**config.mk**
```make
export PLATFORM = ihp-sg13g2
export DESIGN_NAME = mc_ctrl
export DESIGN_NICKNAME = d
export VERILOG_FILES = /design/src/rtl/mc_pkg.sv /design/src/rtl/mc_decode.sv /design/src/rtl/mc_ctrl.sv
export SDC_FILE = /design/constraint.sdc
export NUM_CORES = 1
export LEC_CHECK = 0
export BUFFER_PORTS_ARGS = -buffer_cell sg13g2_buf_2
export CAP_MARGIN = 10
export CORE_MARGIN = 24
export CORE_UTILIZATION = 41
export CTS_CLUSTER_DIAMETER = 100
export DETAILED_ROUTE_END_ITERATION = 16
export PLACE_DENSITY = 0.7
export SLEW_MARGIN = 30
export SYNTH_ARGS = -nofsm -noshare
export SYNTH_HDL_FRONTEND = slang
export SYNTH_SLANG_ARGS = --single-unit
```
**constraint.sdc**
```tcl
create_clock -name clk -period 2.45 [get_ports clk]
set_input_delay 0.1225 -clock clk [delete_from_list [all_inputs] [get_ports clk]]
set_output_delay 0.1225 -clock clk [all_outputs]
set_load 0.01 [all_outputs]
```
**src/rtl/mc_pkg.sv**
```systemverilog
// Shared constants, encodings and types for the multi-cycle MIPS-subset controller.
package mc_pkg;

    localparam int unsigned OP_W  = 6;
    localparam int unsigned SEL_W = 3;

    localparam logic [OP_W-1:0] OP_RTYPE = 6'h00;
    localparam logic [OP_W-1:0] OP_ORI   = 6'h0d;
    localparam logic [OP_W-1:0] OP_LW    = 6'h23;
    localparam logic [OP_W-1:0] OP_SW    = 6'h2b;
    localparam logic [OP_W-1:0] OP_BEQ   = 6'h04;
    localparam logic [OP_W-1:0] OP_LUI   = 6'h0f;
    localparam logic [OP_W-1:0] OP_JAL   = 6'h03;

    localparam logic [OP_W-1:0] FN_ADDU  = 6'h21;
    localparam logic [OP_W-1:0] FN_SUBU  = 6'h23;
    localparam logic [OP_W-1:0] FN_JR    = 6'h08;

    localparam logic [SEL_W-1:0] REGDST_RD   = 3'b000;
    localparam logic [SEL_W-1:0] REGDST_RT   = 3'b001;
    localparam logic [SEL_W-1:0] REGDST_RA   = 3'b010;

    localparam logic [SEL_W-1:0] NPC_PC4     = 3'b000;
    localparam logic [SEL_W-1:0] NPC_BEQ     = 3'b001;
    localparam logic [SEL_W-1:0] NPC_JAL     = 3'b010;
    localparam logic [SEL_W-1:0] NPC_JR      = 3'b011;

    localparam logic [SEL_W-1:0] M2R_ALU     = 3'b000;
    localparam logic [SEL_W-1:0] M2R_DM      = 3'b001;
    localparam logic [SEL_W-1:0] M2R_PC4     = 3'b010;

    localparam logic [SEL_W-1:0] ALUSRC_RT   = 3'b000;
    localparam logic [SEL_W-1:0] ALUSRC_EXT  = 3'b001;

    localparam logic [1:0] EXT_ZERO = 2'b00;
    localparam logic [1:0] EXT_SIGN = 2'b01;
    localparam logic [1:0] EXT_LUI  = 2'b10;

    localparam logic [1:0] ALU_ADD  = 2'b00;
    localparam logic [1:0] ALU_SUB  = 2'b01;
    localparam logic [1:0] ALU_OR   = 2'b10;

    typedef enum logic [2:0] {
        S_FETCH  = 3'd0,
        S_DECODE = 3'd1,
        S_EXE    = 3'd2,
        S_MEM    = 3'd3,
        S_WB     = 3'd4
    } state_e;

    typedef enum logic [2:0] {
        R_ALU, I_ALU, LOAD, STORE, BRANCH, JAL, JR, NOP
    } iclass_e;

    typedef struct packed {
        logic [SEL_W-1:0] reg_dst;
        logic [SEL_W-1:0] npc_op;
        logic [SEL_W-1:0] mem_to_reg;
        logic [SEL_W-1:0] alu_src;
        logic [1:0]       ext_op;
        logic [1:0]       alu_op;
    } sel_t;

endpackage

```
**src/rtl/mc_decode.sv**
```systemverilog
// Combinational instruction decoder: opcode/Func to instruction class and datapath selects.
module mc_decode
    import mc_pkg::*;
(
    input  logic [OP_W-1:0] opcode,
    input  logic [OP_W-1:0] func,
    output iclass_e         iclass,
    output sel_t            sel
);

    always_comb begin
        iclass = NOP;
        sel    = '0;
        unique case (opcode)
            OP_RTYPE: begin
                if (func == FN_ADDU || func == FN_SUBU) begin
                    iclass     = R_ALU;
                    sel.alu_op = (func == FN_SUBU) ? ALU_SUB : ALU_ADD;
                end else if (func == FN_JR) begin
                    iclass     = JR;
                    sel.npc_op = NPC_JR;
                end
            end
            OP_ORI, OP_LUI: begin
                iclass      = I_ALU;
                sel.reg_dst = REGDST_RT;
                sel.alu_src = ALUSRC_EXT;
                sel.ext_op  = (opcode == OP_LUI) ? EXT_LUI : EXT_ZERO;
                sel.alu_op  = (opcode == OP_LUI) ? ALU_ADD : ALU_OR;
            end
            OP_LW: begin
                iclass         = LOAD;
                sel.reg_dst    = REGDST_RT;
                sel.mem_to_reg = M2R_DM;
                sel.alu_src    = ALUSRC_EXT;
                sel.ext_op     = EXT_SIGN;
                sel.alu_op     = ALU_ADD;
            end
            OP_SW: begin
                iclass      = STORE;
                sel.alu_src = ALUSRC_EXT;
                sel.ext_op  = EXT_SIGN;
                sel.alu_op  = ALU_ADD;
            end
            OP_BEQ: begin
                iclass     = BRANCH;
                sel.npc_op = NPC_BEQ;
                sel.ext_op = EXT_SIGN;
                sel.alu_op = ALU_SUB;
            end
            OP_JAL: begin
                iclass         = JAL;
                sel.reg_dst    = REGDST_RA;
                sel.npc_op     = NPC_JAL;
                sel.mem_to_reg = M2R_PC4;
            end
            default: ;
        endcase
    end

endmodule

```
**src/rtl/mc_ctrl.sv**
```systemverilog
// Multi-cycle control FSM: sequences the shared datapath, handshakes with memories, counts retirements.
module mc_ctrl
    import mc_pkg::*;
#(
    parameter int unsigned CNT_W = 32
) (
    input  logic             clk,
    input  logic             reset,
    input  logic [OP_W-1:0]  opcode,
    input  logic [OP_W-1:0]  Func,
    input  logic             imem_ready,
    input  logic             dmem_ready,
    output logic             PCWrite,
    output logic             IRWrite,
    output logic             RegWrite,
    output logic             MemWrite,
    output logic [SEL_W-1:0] RegDst,
    output logic [SEL_W-1:0] NPCop,
    output logic [SEL_W-1:0] MemToReg,
    output logic [SEL_W-1:0] ALUSrc,
    output logic [1:0]       Extop,
    output logic [1:0]       ALUop,
    output logic [2:0]       state,
    output logic [CNT_W-1:0] instr_count
);

    state_e  state_q;
    state_e  state_d;
    iclass_e iclass;
    sel_t    dec_sel;
    sel_t    sel;

    mc_decode u_decode (
        .opcode (opcode),
        .func   (Func),
        .iclass (iclass),
        .sel    (dec_sel)
    );

    always_ff @(posedge clk) begin
        if (reset) begin
            state_q     <= S_FETCH;
            instr_count <= '0;
        end else begin
            state_q <= state_d;
            if (PCWrite) instr_count <= instr_count + CNT_W'(1);
        end
    end

    // Next state and enables; reset masks every enable so an aborted instruction writes nothing.
    always_comb begin
        state_d  = S_FETCH;
        PCWrite  = 1'b0;
        IRWrite  = 1'b0;
        RegWrite = 1'b0;
        MemWrite = 1'b0;
        unique case (state_q)
            S_FETCH: begin
                IRWrite = imem_ready;
                state_d = imem_ready ? S_DECODE : S_FETCH;
            end
            S_DECODE: begin
                unique case (iclass)
                    JAL: begin
                        PCWrite  = 1'b1;
                        RegWrite = 1'b1;
                    end
                    JR, NOP:  PCWrite = 1'b1;
                    default:  state_d = S_EXE;
                endcase
            end
            S_EXE: begin
                unique case (iclass)
                    BRANCH:       PCWrite = 1'b1;
                    LOAD, STORE:  state_d = S_MEM;
                    R_ALU, I_ALU: state_d = S_WB;
                    default:      ;
                endcase
            end
            S_MEM: begin
                if (iclass == STORE) begin
                    MemWrite = 1'b1;
                    PCWrite  = dmem_ready;
                    state_d  = dmem_ready ? S_FETCH : S_MEM;
                end else if (iclass == LOAD) begin
                    state_d = dmem_ready ? S_WB : S_MEM;
                end
            end
            S_WB: begin
                RegWrite = 1'b1;
                PCWrite  = 1'b1;
            end
            default: ;
        endcase
        if (reset) begin
            PCWrite  = 1'b0;
            IRWrite  = 1'b0;
            RegWrite = 1'b0;
            MemWrite = 1'b0;
        end
    end

    // Selects follow the decoded IR only while an instruction is in flight.
    always_comb begin
        sel = '0;
        if (state_q == S_DECODE || state_q == S_EXE || state_q == S_MEM || state_q == S_WB)
            sel = dec_sel;
    end

    assign RegDst   = sel.reg_dst;
    assign NPCop    = sel.npc_op;
    assign MemToReg = sel.mem_to_reg;
    assign ALUSrc   = sel.alu_src;
    assign Extop    = sel.ext_op;
    assign ALUop    = sel.alu_op;
    assign state    = state_q;

endmodule

```
Word-level counts from Yosys, hierarchy flattened. Cells that the tools add are included.

Logic and storage cells: 74. Register bits: 35.

Reductions and logical operators: 14. Add/subtract/negate cells: 1. Eq/ne operators: 20. Multiplexer cells: 37.

Operators with widths (count): $add 32x1->32 const B (1); $eq 6x6->1 const B (4); $eq 6x4->1 const B (3); $pmux 3 s6 (1); $mux 16 (1); $eq 3x3->1 const B (5); $mux 1 (15); $mux 2 (7); $eq 3x2->1 const B (4); $mux 3 (4); $pmux 2 s2 (3); $pmux 2 s3 (2); $pmux 3 s4 (1); $reduce_or 3->1 (3); $eq 3x1->1 const B (2); $eq 6x2->1 const B (1); $eq 6x3->1 const B (1); $logic_not 3->1 (2); $logic_not 6->1 (1); $pmux 3 s2 (1); $reduce_or 2->1 (3); $logic_or 1x1->1 (4); $pmux 1 s4 (1); $reduce_or 4->1 (1); $pmux 1 s2 (1).

Logic depth before layout (Yosys ltp). Gate-level depths: netlist (run 1).

Depth in word-level cells: 9. Mapped depth: 9.

Hierarchy. Synthesis (run 1) repeated with hierarchy kept, for this count alone.

Cell total of the unflattened synthesis: 288. Area total of the unflattened synthesis: 4214.9 um2.

By module, submodules not included: mc_ctrl (instances 1, seq. area each 1714.6 um2, area each 3670.5 um2, cells an instance 233); mc_decode (instances 1, seq. area each 0.0 um2, area each 544.3 um2, cells an instance 55).

Least setup slack after synthesis (run 1). Ideal clock, no wire load.

Path kind: register to register. Start point: reg instr_count[4]. End point: reg instr_count[26]. Required time: 2324 ps. Path slack: 1082 ps. Data arrival time: 1242 ps. Stages on the path, launching flop included: 8. Buffers on the path: 1. Cells stage by stage: dfrbpq_1 and4_2 and4_1 buf_8 and4_2 nand4_1 or3_1 a21oi_1.

Cells in the longest elaborated chain, start to end: 1.

RTL lines: start, declared (line mc_ctrl.sv:24) `output logic [CNT_W-1:0] instr_count`; start signal, assigned (line mc_ctrl.sv:46) `if (PCWrite) instr_count <= instr_count + CNT_W'(1);`; $add 32x1->32 (line mc_ctrl.sv:46).

Every way passes these cells. A chain may end at the register's enable or synchronous reset.

Worst setup path after layout (run 1).
Start point: reg state_q[0], in the netlist state[0]. End point: out PCWrite.

Cells in the longest elaborated chain, start to end: 3. Elaborated cells on any way between the ends: 6. Those cells by class: eq/ne (4); mux (2).

RTL lines: start, declared (line mc_ctrl.sv:27) `state_e state_q;`; start signal, assigned (line mc_ctrl.sv:45) `state_q <= state_d;`; $eq 3x3->1 (tied with other cells) (line mc_ctrl.sv:57) `unique case (state_q)`; $pmux 1 s4 * (line mc_ctrl.sv:57); $mux 1 * (line mc_ctrl.sv:95) `if (reset) begin`; end, declared (line mc_ctrl.sv:13) `output logic PCWrite,`.

Mark *: on every way between the ends. The rest lies on a longest branch, timed or not.

==> results of run 1 <==
## flip-flops by register name, summed over array words and instances (netlist names)
| register | flops |
|---|---|
| state | 3 |
| instr_count | 32 |
## worst max path at each step
stage,start,end,slack [ns],depth (start not counted)
6_report,state[0],PCWrite,0.52,10
5_1_grt,state[0],PCWrite,0.29,10
4_1_cts,state[0],PCWrite,0.49,10
3_5_place_dp,opcode[3],instr_count[26],0.66,11
3_3_place_gp,opcode[3],instr_count[25],0.74,11
2_1_floorplan,instr_count[4],instr_count[26],1.08,7
## final cells by class
| cell class | instances | area (um2) | share of cell area (%) |
|---|---|---|---|
| Inverter | 5 | 27.2 | 0.529 |
| Tie cell | 40 | 290 | 5.64 |
| Clock buffer | 9 | 131 | 2.54 |
| Timing Repair Buffer | 90 | 771 | 15.0 |
| Sequential cell | 35 | 1710 | 33.3 |
| Multi-Input combinational cell | 213 | 2180 | 42.5 |
| Clock inverter | 5 | 27.2 | 0.529 |
## synthesized netlist by cell type, drive strengths merged
master	instances	area, um2
a21oi	36	327
dfrbpq	35	1710
o21ai	35	318
or3	31	394
buf	26	254
nand3	16	145
nand4	13	142
nand2	12	87.1
nor2	12	87.1
and3	11	140
and2	9	81.6
and4	7	105
nor2b	6	54.4
nor4	6	76.2
inv	5	27.2
nand2b	4	36.3
a21o	3	38.1
a221oi	2	29.0
nand3b	2	25.4
or2	2	18.1
or4	2	29.0
xnor2	2	29.0
nor3	1	9.07
tiehi	1	7.26
tielo	1	7.26
xor2	1	14.5
## worst register-to-register path: stages, from the launching register on
cell and delay [ns]:
dfrbpq_1 0.24, buf_1 0.17, nand2b_1 0.11, a21o_1 0.11, o21ai_1 0.05, a221oi_1 0.30, buf_1 0.18, buf_1 0.16
buf_1 0.12, o21ai_1 0.07, a21oi_1 0.06
## layer usage
| layer | up-vias | global-route usage [%] | wire length, um |
|---|---|---|---|
| Metal1 | 1241 | - | - |
| Metal2 | 1025 | 14.5 | 4600 |
| Metal3 | 46 | 9.08 | 4220 |
| Metal4 | 0 | 0 | 294 |
| Metal5 | - | 0 | 0 |
## logic make-up (layout without fill, tap and decap cells)
kind of cell    count (synthesis)  in the layout
other cells                     2             40
buf+inv                        31            109
simple gates                  134            134
flops                          35             35
xor+xnor                        3              3
compound gates                 76             76
## power by group
group | internal (uW) | total (uW) | switching (uW)
sequential | 776 | 779 | 2.91
combinational | 26.3 | 77.2 | 50.9
clock | 141 | 279 | 138
total | 943 | 1130 | 192
## through the flow
| step | utilization [%] | total power (uW) |
|---|---|---|
| 6_report | 51.9 | 1130 |
| 5_1_grt | 51.9 | 1180 |
| 3_5_place_dp | 50.3 | 864 |
| 4_1_cts | 51.9 | 1150 |
| 2_1_floorplan | - | 838 |
| 3_3_place_gp | 50.3 | 863 |
==> flow_summary.json, run 1 <==
{
  "status": "finished clean",
  "critPathTopFamily": "buffers and inverters",
  "synth_seq_cells": 35,
  "pre_cts_slack_ns": 0.662,
  "ant_nets": 0,
  "fin_crit_sh_pct": 78.7,
  "ir_drop_v": 0.00255,
  "cp-end-kind": "primary output",
  "max_cap_violations": 0,
  "whs_endpoint": "instr_count[4]",
  "drc_errors": 0,
  "final_area_um2": 5150,
  "wl_per_cell_um": 23.0,
  "grt_max_degree": 9,
  "grt.total_usage_pct": 5.75,
  "crit_top_cell": "buf_1",
  "fp.dieH_um": 149,
  "cts-hold-fix-buffers": 0,
  "ff2ff_path_depth": 10,
  "initial_utilization_pct": 42.3,
  "worst_path_max_delay_cell": "a221oi_1",
  "worstPathCellList": "buf_1, nand2b_1, a21o_1, o21ai_1, a221oi_1, buf_1, buf_1, buf_1, nor2_1, buf_2",
  "layout_common_cells": "buf_2, a21oi_1, o21ai_1, dfrbpq_1, tiehi",
  "hold_slack_ns": 0.0749,
  "final_max_slew_viol_count": 0,
  "die_w_um": 149,
  "max_stage_delay_ns": 0.30,
  "min-delay-start": "reset",
  "fmax_mhz": 519,
  "placed_cell_area_um2": 4990,
  "r2r_end": "instr_count[25]",
  "totalWireLength_mm": 9.12,
  "max_slew.worst_pin.slew_ns": 0.447,
  "worst_slack_ns": 0.522,
  "yosysSeqAreaShare_pct": 40.9,
  "synth_comb_area_leader": "simple AND/OR/NAND/NOR gates",
  "synthMuxAreaShare_pct": 0,
  "drt-initial-drc-count": 149,
  "yosys.cell_types.count": 32,
  "place_inst": 383,
  "dieArea_um2": 22200,
  "fin_cells": 397,
  "fin_skew_ns": 0.00642,
  "grt_pass1_vias": 2339,
  "finalNetCount": 410,
  "arrival_ns": 1.81,
  "cts_resized": 0,
  "mostFrequentLayoutCell": "buf_2",
  "clk_latency_ns": 0.22,
  "vias": 2312,
  "first_pass_iters": 4,
  "netlist_area_um2": 4190,
  "tapCellCount": 0,
  "required_ns": 2.33,
  "cts_made_buffers": 9,
  "cp-start-kind": "register",
  "nFillCells": 602,
  "diodes": 0,
  "layout_min_cycle_time_ns": 1.93,
  "dp_hpwl_mm": 7.28,
  "ys_warn_count": 1,
  "antenna_found_initial": 0,
  "port_buffers": 65,
  "hold_viol": 0,
  "path_clk_slew_ns": 0.04,
  "tns_ns": 0,
  "routed_via_density": 5.82,
  "drv_fanout": 0,
  "cts_tree": "built",
  "syn_area_per_cell_um2": 14.9,
  "ios": 71,
  "crit_buf_inv": 5,
  "post-cts-setup-buffers": 0,
  "r2r_setup_slack_ns": 0.73,
  "routabilityCongestion": 0.571,
  "h-tree-depth": 3,
  "whs_path_depth": 2,
  "syn-instance-count": 281,
  "clockBufferDepth": 2,
  "clock-sinks": 35,
  "rows": 26,
  "timing.rr.start": "state[0]",
  "drive_gt1_share_pct": 19.9,
  "ctsRootBufferMaster": "buf_4",
  "total_leakage_power_uw": 0.314,
  "syn2layout_area_growth_pct": 22.7,
  "hp-class": "input port to register",
  "relSlewSlack_pct": 82.2,
  "grt_pass1_wl_mm": 14.5,
  "synthXorXnorAreaFrac_pct": 1.04,
  "synthSimpleGateAreaFrac_pct": 34.1,
  "synth_compound_area_share_pct": 17.0,
  "worst-setup-path-type": "register to primary output",
  "coreArea_um2": 9910,
  "critPathMaxFanout": 8,
  "rsz0062_at_grt": "false",
  "cellPowerDensity_nw_per_um2": 221,
  "setup_viol": 0,
  "overflow": 0
}
Power figures use the tool's default switching activity.
==> inputs of run 2 (changes only) <==
--- a/config.mk
+++ b/config.mk
@@ -5,13 +5,14 @@
 export SDC_FILE = /design/constraint.sdc
 export NUM_CORES = 1
 export LEC_CHECK = 0
+export ABC_AREA = 1
 export BUFFER_PORTS_ARGS = -buffer_cell sg13g2_buf_2
 export CAP_MARGIN = 10
 export CORE_MARGIN = 24
 export CORE_UTILIZATION = 41
 export CTS_CLUSTER_DIAMETER = 100
 export DETAILED_ROUTE_END_ITERATION = 16
-export PLACE_DENSITY = 0.7
+export PLACE_DENSITY = 0.71
 export SLEW_MARGIN = 30
 export SYNTH_ARGS = -nofsm -noshare
 export SYNTH_HDL_FRONTEND = slang
==> constraint.sdc (replaced) <==
create_clock -name clk -period 1.9 [get_ports clk]
set_input_delay 0.095 -clock clk [delete_from_list [all_inputs] [get_ports clk]]
set_output_delay 0.095 -clock clk [all_outputs]
set_load 0.01 [all_outputs]
==> flow_summary.json, run 2 <==
{
  "status": "finished clean",
  "ios": 71,
  "overflow": 0,
  "dieArea_um2": 20500,
  "routed_via_density": 4.96,
  "syn-instance-count": 278,
  "grt_pass1_wl_mm": 12.5,
  "netlist_area_um2": 3720,
  "largest_register_ffs": 32,
  "cp-startpoint": "instr_count[0]",
  "max_cap_violations": 0,
  "cts-hold-fix-buffers": 0,
  "place_inst": 379,
  "ff2ff_path_depth": 12,
  "ys.flop_type": "dfrbpq_1",
  "ys_warn_count": 1,
  "grt_pass1_vias": 2006,
  "rows": 24,
  "total_leakage_power_uw": 0.250,
  "nFillCells": 526,
  "coreArea_um2": 8620,
  "layout_min_cycle_time_ns": 1.70,
  "ant_nets": 0,
  "yosys.cell_types.count": 26,
  "diodes": 0,
  "fin_skew_ns": 0.00410,
  "clock-sinks": 35,
  "fp.dieH_um": 143,
  "ctsRootBufferMaster": "buf_4",
  "fin_util_pct": 55.9,
  "synth_seq_cells": 35,
  "final_area_um2": 4820,
  "vias": 1978,
  "critPathMaxFanout": 4,
  "yosysMostFrequentCell": "inv_1",
  "grt.total_usage_pct": 5.56,
  "cts_tree": "built",
  "mostFrequentLayoutCell": "buf_2",
  "drv_fanout": 0,
  "ir_drop_v": 0.00303,
  "routabilityCongestion": 0.523,
  "cp-end-kind": "register",
  "placed_cell_area_um2": 4570,
  "required_ns": 1.98,
  "wl_per_cell_um": 20.5,
  "drc_errors": 0,
  "finalNetCount": 412,
  "ys_top_cells_by_area": "dfrbpq_1, nor3_1, nor2_1",
  "grt_max_degree": 9,
  "antenna_found_initial": 0,
  "clk_latency_ns": 0.22,
  "layout_common_cells": "buf_2, inv_1, nor2_1",
  "drive_gt1_share_pct": 24.8,
  "first_pass_iters": 4,
  "relSlewSlack_pct": 90.0,
  "hp-class": "input port to register",
  "worst-setup-path-type": "register to register",
  "final_max_slew_viol_count": 0,
  "drt-initial-drc-count": 141,
  "synth.largest_area_cell": "dfrbpq_1",
  "port_buffers": 65,
  "clockBufferDepth": 2,
  "timing.rr.start": "instr_count[0]",
  "cts_made_buffers": 9,
  "fin_cells": 399,
  "crit_end": "instr_count[28]",
  "path_clk_slew_ns": 0.04,
  "die_w_um": 143,
  "fin_crit_sh_pct": 89.4,
  "hold_viol": 0,
  "cp-start-kind": "register",
  "syn_area_per_cell_um2": 13.4,
  "regMostFlops": "instr_count",
  "h-tree-depth": 3,
  "synth_top_area_share_pct": 46.1,
  "max_slew.worst_pin.slew_ns": 0.252,
  "dp_hpwl_mm": 6.79,
  "cellPowerDensity_nw_per_um2": 294,
  "initial_utilization_pct": 43.1,
  "fmax_mhz": 589,
  "arrival_ns": 1.78,
  "syn2layout_area_growth_pct": 29.6,
  "setup_viol": 0,
  "r2r_setup_slack_ns": 0.20,
  "synth_common_cells": "inv_1, nor3_1, nor2_1",
  "r2r_end": "instr_count[28]",
  "totalWireLength_mm": 8.16,
  "tapCellCount": 0,
  "yosysSeqAreaShare_pct": 46.1
}
run 2: cell count changes after synthesis, moves of 5 or more:
| cell | previous run | this run |
|---|---|---|
| a21oi_1 | 36 | 12 |
| and2_1 | 9 | 2 |
| and3_1 | 9 | 3 |
| buf_1 | 15 | 9 |
| buf_2 | 6 | 0 |
| inv_1 | 5 | 44 |
| nand2_1 | 12 | 35 |
| nand2_2 | 0 | 5 |
| nor2_1 | 12 | 36 |
| nor3_1 | 1 | 39 |
| o21ai_1 | 35 | 7 |
| or3_1 | 31 | 0 |
run 2: repair_timing:
action,4_1_cts,5_1_grt
setup buffers,0,6
hold endpoints to repair,0,0
gates resized for setup,0,8
setup endpoints to repair,0,11
run 2: through the flow:
step / hold WS, ns / setup slack (ns) / setup TNS (ns) / power (uW)
4_1_cts: 0.0682 / 0.0633 / 0 / 1430
3_3_place_gp: 0.297 / 0.139 / 0 / 1080
2_1_floorplan: 0.211 / 0.323 / 0 / 1050
6_report: 0.0786 / 0.201 / 0 / 1420
5_1_grt: 0.0885 / -0.00359 / -0.00359 / 1470
3_5_place_dp: 0.296 / 0.0789 / 0 / 1080
run 2: layout make-up:
type	count	area [um2]	share of cell area, %
multi-input combinational	187	1720	35.6
sequential	35	1710	35.6
timing repair buffer	78	693	14.4
tie	40	290	6.02
inverter	45	247	5.12
clock buffer	9	131	2.71
clock inverter	5	27.2	0.565
run 2: cell families after synthesis:
family          share of synthesized area, %
simple gates                            39.7
buf+inv                                 8.39
compound gates                          5.03
flops                                   46.1
other cells                            0.390
xor+xnor                               0.390
run 2: power by group:
part | internal [uW] | switching (uW)
Sequential | 999 | 2.28
Clock | 181 | 169
Combinational | 22.3 | 44.2
run 2: worst min path at each step:
| stage | from | end | cells after the start |
|---|---|---|---|
| final | dmem_ready | state[2] | 3 |
| after global routing | dmem_ready | state[2] | 3 |
| after CTS | dmem_ready | state[2] | 3 |
| after detailed placement | dmem_ready | state[2] | 3 |
| after global placement | instr_count[28] | instr_count[28] | 2 |
| after floorplan | dmem_ready | state[2] | 2 |
run 2: per-layer routing:
layer / track usage (%) / routed length (um)
Metal5: 0 / 0
Metal2: 14.2 / 4660
Metal3: 8.67 / 3450
Metal4: 0 / 43
run 2: worst max-delay path, stage by stage, from the launching register on:
cell      delay, ns
dfrbpq_1       0.22
nand2_1        0.07
nor2b_1        0.08
nand3_1        0.17
buf_1          0.12
nor3_2         0.09
nand4_1        0.16
nor3_2         0.16
nand4_1        0.15
buf_4          0.11
nor2_2         0.07
a21oi_1        0.07
nor3_1         0.09
==> inputs of run 3 (changes only) <==
--- a/config.mk
+++ b/config.mk
@@ -12,6 +12,7 @@
 export CORE_UTILIZATION = 41
 export CTS_CLUSTER_DIAMETER = 100
 export DETAILED_ROUTE_END_ITERATION = 16
+export MAX_ROUTING_LAYER = Metal4
 export PLACE_DENSITY = 0.71
 export SLEW_MARGIN = 30
 export SYNTH_ARGS = -nofsm -noshare
==> flow_summary.json, run 3 (synthesis results as in run 2) <==
{
  "status": "finished clean",
  "wl_per_cell_um": 20.5,
  "rows": 24,
  "max_slew.worst_pin.slew_ns": 0.237,
  "routabilityCongestion": 0.647,
  "fmax_mhz": 584,
  "critPathTopFamily": "simple AND/OR/NAND/NOR gates",
  "relSlewSlack_pct": 90.5,
  "worstPathCellList": "nand2_1, nor2b_1, nand3_1, buf_1, nor3_2, nand4_1, nor3_2, nand4_1, buf_4, nor2_2, a21oi_1, nor3_1",
  "fp.dieH_um": 143,
  "r2r_end": "instr_count[28]",
  "ff2ff_path_depth": 12,
  "largest_register_ffs": 32,
  "routed_via_density": 4.93,
  "grt.total_usage_pct": 7.74,
  "final_area_um2": 4820,
  "grt_pass1_vias": 2012,
  "min-delay-start": "dmem_ready",
  "ctsRootBufferMaster": "buf_4",
  "crit_buf_inv": 2,
  "required_ns": 1.98,
  "setup_viol": 0,
  "worst-setup-path-type": "register to register",
  "coreArea_um2": 8620,
  "initial_utilization_pct": 43.1,
  "die_w_um": 143,
  "cp-start-kind": "register",
  "clockBufferDepth": 2,
  "ant_nets": 0,
  "drv_fanout": 0,
  "max_stage_delay_ns": 0.22,
  "fin_crit_sh_pct": 90.1,
  "arrival_ns": 1.79,
  "clk_latency_ns": 0.22,
  "whs_endpoint": "state[2]",
  "critPathMaxFanout": 4,
  "total_leakage_power_uw": 0.250,
  "grt_pass1_wl_mm": 12.5,
  "port_buffers": 65,
  "timing.rr.start": "instr_count[0]",
  "r2r_setup_slack_ns": 0.19,
  "diodes": 0,
  "hold_viol": 0,
  "drt-initial-drc-count": 145,
  "first_pass_iters": 4,
  "regMostFlops": "instr_count",
  "p_total_uw": 1420,
  "regArea_um2": 1710,
  "h-tree-depth": 3,
  "whs_path_depth": 3,
  "dieArea_um2": 20500,
  "vias": 1968,
  "cp-end-kind": "register",
  "worst_path_max_delay_cell": "dfrbpq_1",
  "placed_cell_area_um2": 4570,
  "cts_tree": "built",
  "cts-hold-fix-buffers": 0,
  "ios": 71,
  "hp-class": "input port to register",
  "drc_errors": 0,
  "path_clk_slew_ns": 0.04,
  "hold_slack_ns": 0.0776,
  "tapCellCount": 0,
  "multi_input_area_um2": 1720,
  "antenna_found_initial": 0,
  "cellPowerDensity_nw_per_um2": 295,
  "totalWireLength_mm": 8.20,
  "clock-sinks": 35,
  "layout_min_cycle_time_ns": 1.71,
  "dp_hpwl_mm": 6.79,
  "max_cap_violations": 0,
  "final_max_slew_viol_count": 0,
  "cts_made_buffers": 9,
  "nFillCells": 526,
  "finalNetCount": 412,
  "overflow": 0,
  "grt_max_degree": 9,
  "fin_skew_ns": 0.00459,
  "drive_gt1_share_pct": 24.8,
  "mostFrequentLayoutCell": "buf_2",
  "layout_common_cells": "buf_2, inv_1, nor2_1",
  "syn2layout_area_growth_pct": 29.6,
  "ir_drop_v": 0.00303
}
run 3: cell counts in the layout (fill, tap and decap cells not counted):
No cell type changed its count.
run 3: worst max path at each step:
stage	from	to	slack (ns)	cells after the start
after global routing	state[0]	instr_count[15]	-0.002	15
after floorplan	state[0]	instr_count[28]	0.32	12
after detailed placement	instr_count[0]	instr_count[28]	0.08	10
after global placement	instr_count[0]	instr_count[23]	0.14	12
after CTS	instr_count[0]	instr_count[28]	0.06	10
final	instr_count[0]	instr_count[28]	0.19	12
run 3: per-stage QoR:
| step | setup slack [ns] | TNS, ns | utilization [%] | std cells |
|---|---|---|---|---|
| 2_1_floorplan | 0.323 | 0 | - | 316 |
| 3_3_place_gp | 0.139 | 0 | 53.0 | 379 |
| 3_5_place_dp | 0.0789 | 0 | 53.0 | 379 |
| 4_1_cts | 0.0633 | 0 | 54.8 | 393 |
| 5_1_grt | -0.00166 | -0.00166 | 55.9 | 399 |
| 6_report | 0.188 | 0 | 55.9 | 399 |
run 3: where the power goes:
group / internal [uW] / switching (uW)
Sequential: 999 / 2.34
Combinational: 22.3 / 44.0
Clock: 181 / 171
run 3: final cells by class:
cell class                      instances  area share, %
Clock buffer                            9           2.71
Clock inverter                          5          0.565
Tie cell                               40           6.02
Timing Repair Buffer                   78           14.4
Multi-Input combinational cell        187           35.6
Sequential cell                        35           35.6
Inverter                               45           5.12
run 3: worst reg2reg max path, stage by stage, from the launching register on:
cell and delay (ns):
dfrbpq_1 0.22, nand2_1 0.08, nor2b_1 0.08, nand3_1 0.17, buf_1 0.12, nor3_2 0.09, nand4_1 0.16, nor3_2 0.17
nand4_1 0.15, buf_4 0.11, nor2_2 0.07, a21oi_1 0.07, nor3_1 0.09
run 3: repair_timing:
item                                    in CTS  in global routing
setup buffers                                0                  6
endpoints found under the setup margin       0                 11
resized for setup                            0                  8
run 3: routing by layer:
layer / GRT usage [%] / wire length [um]
Metal2: 14.3 / 4700
Metal3: 8.62 / 3440
Metal5: - / 0
Metal4: 0 / 60
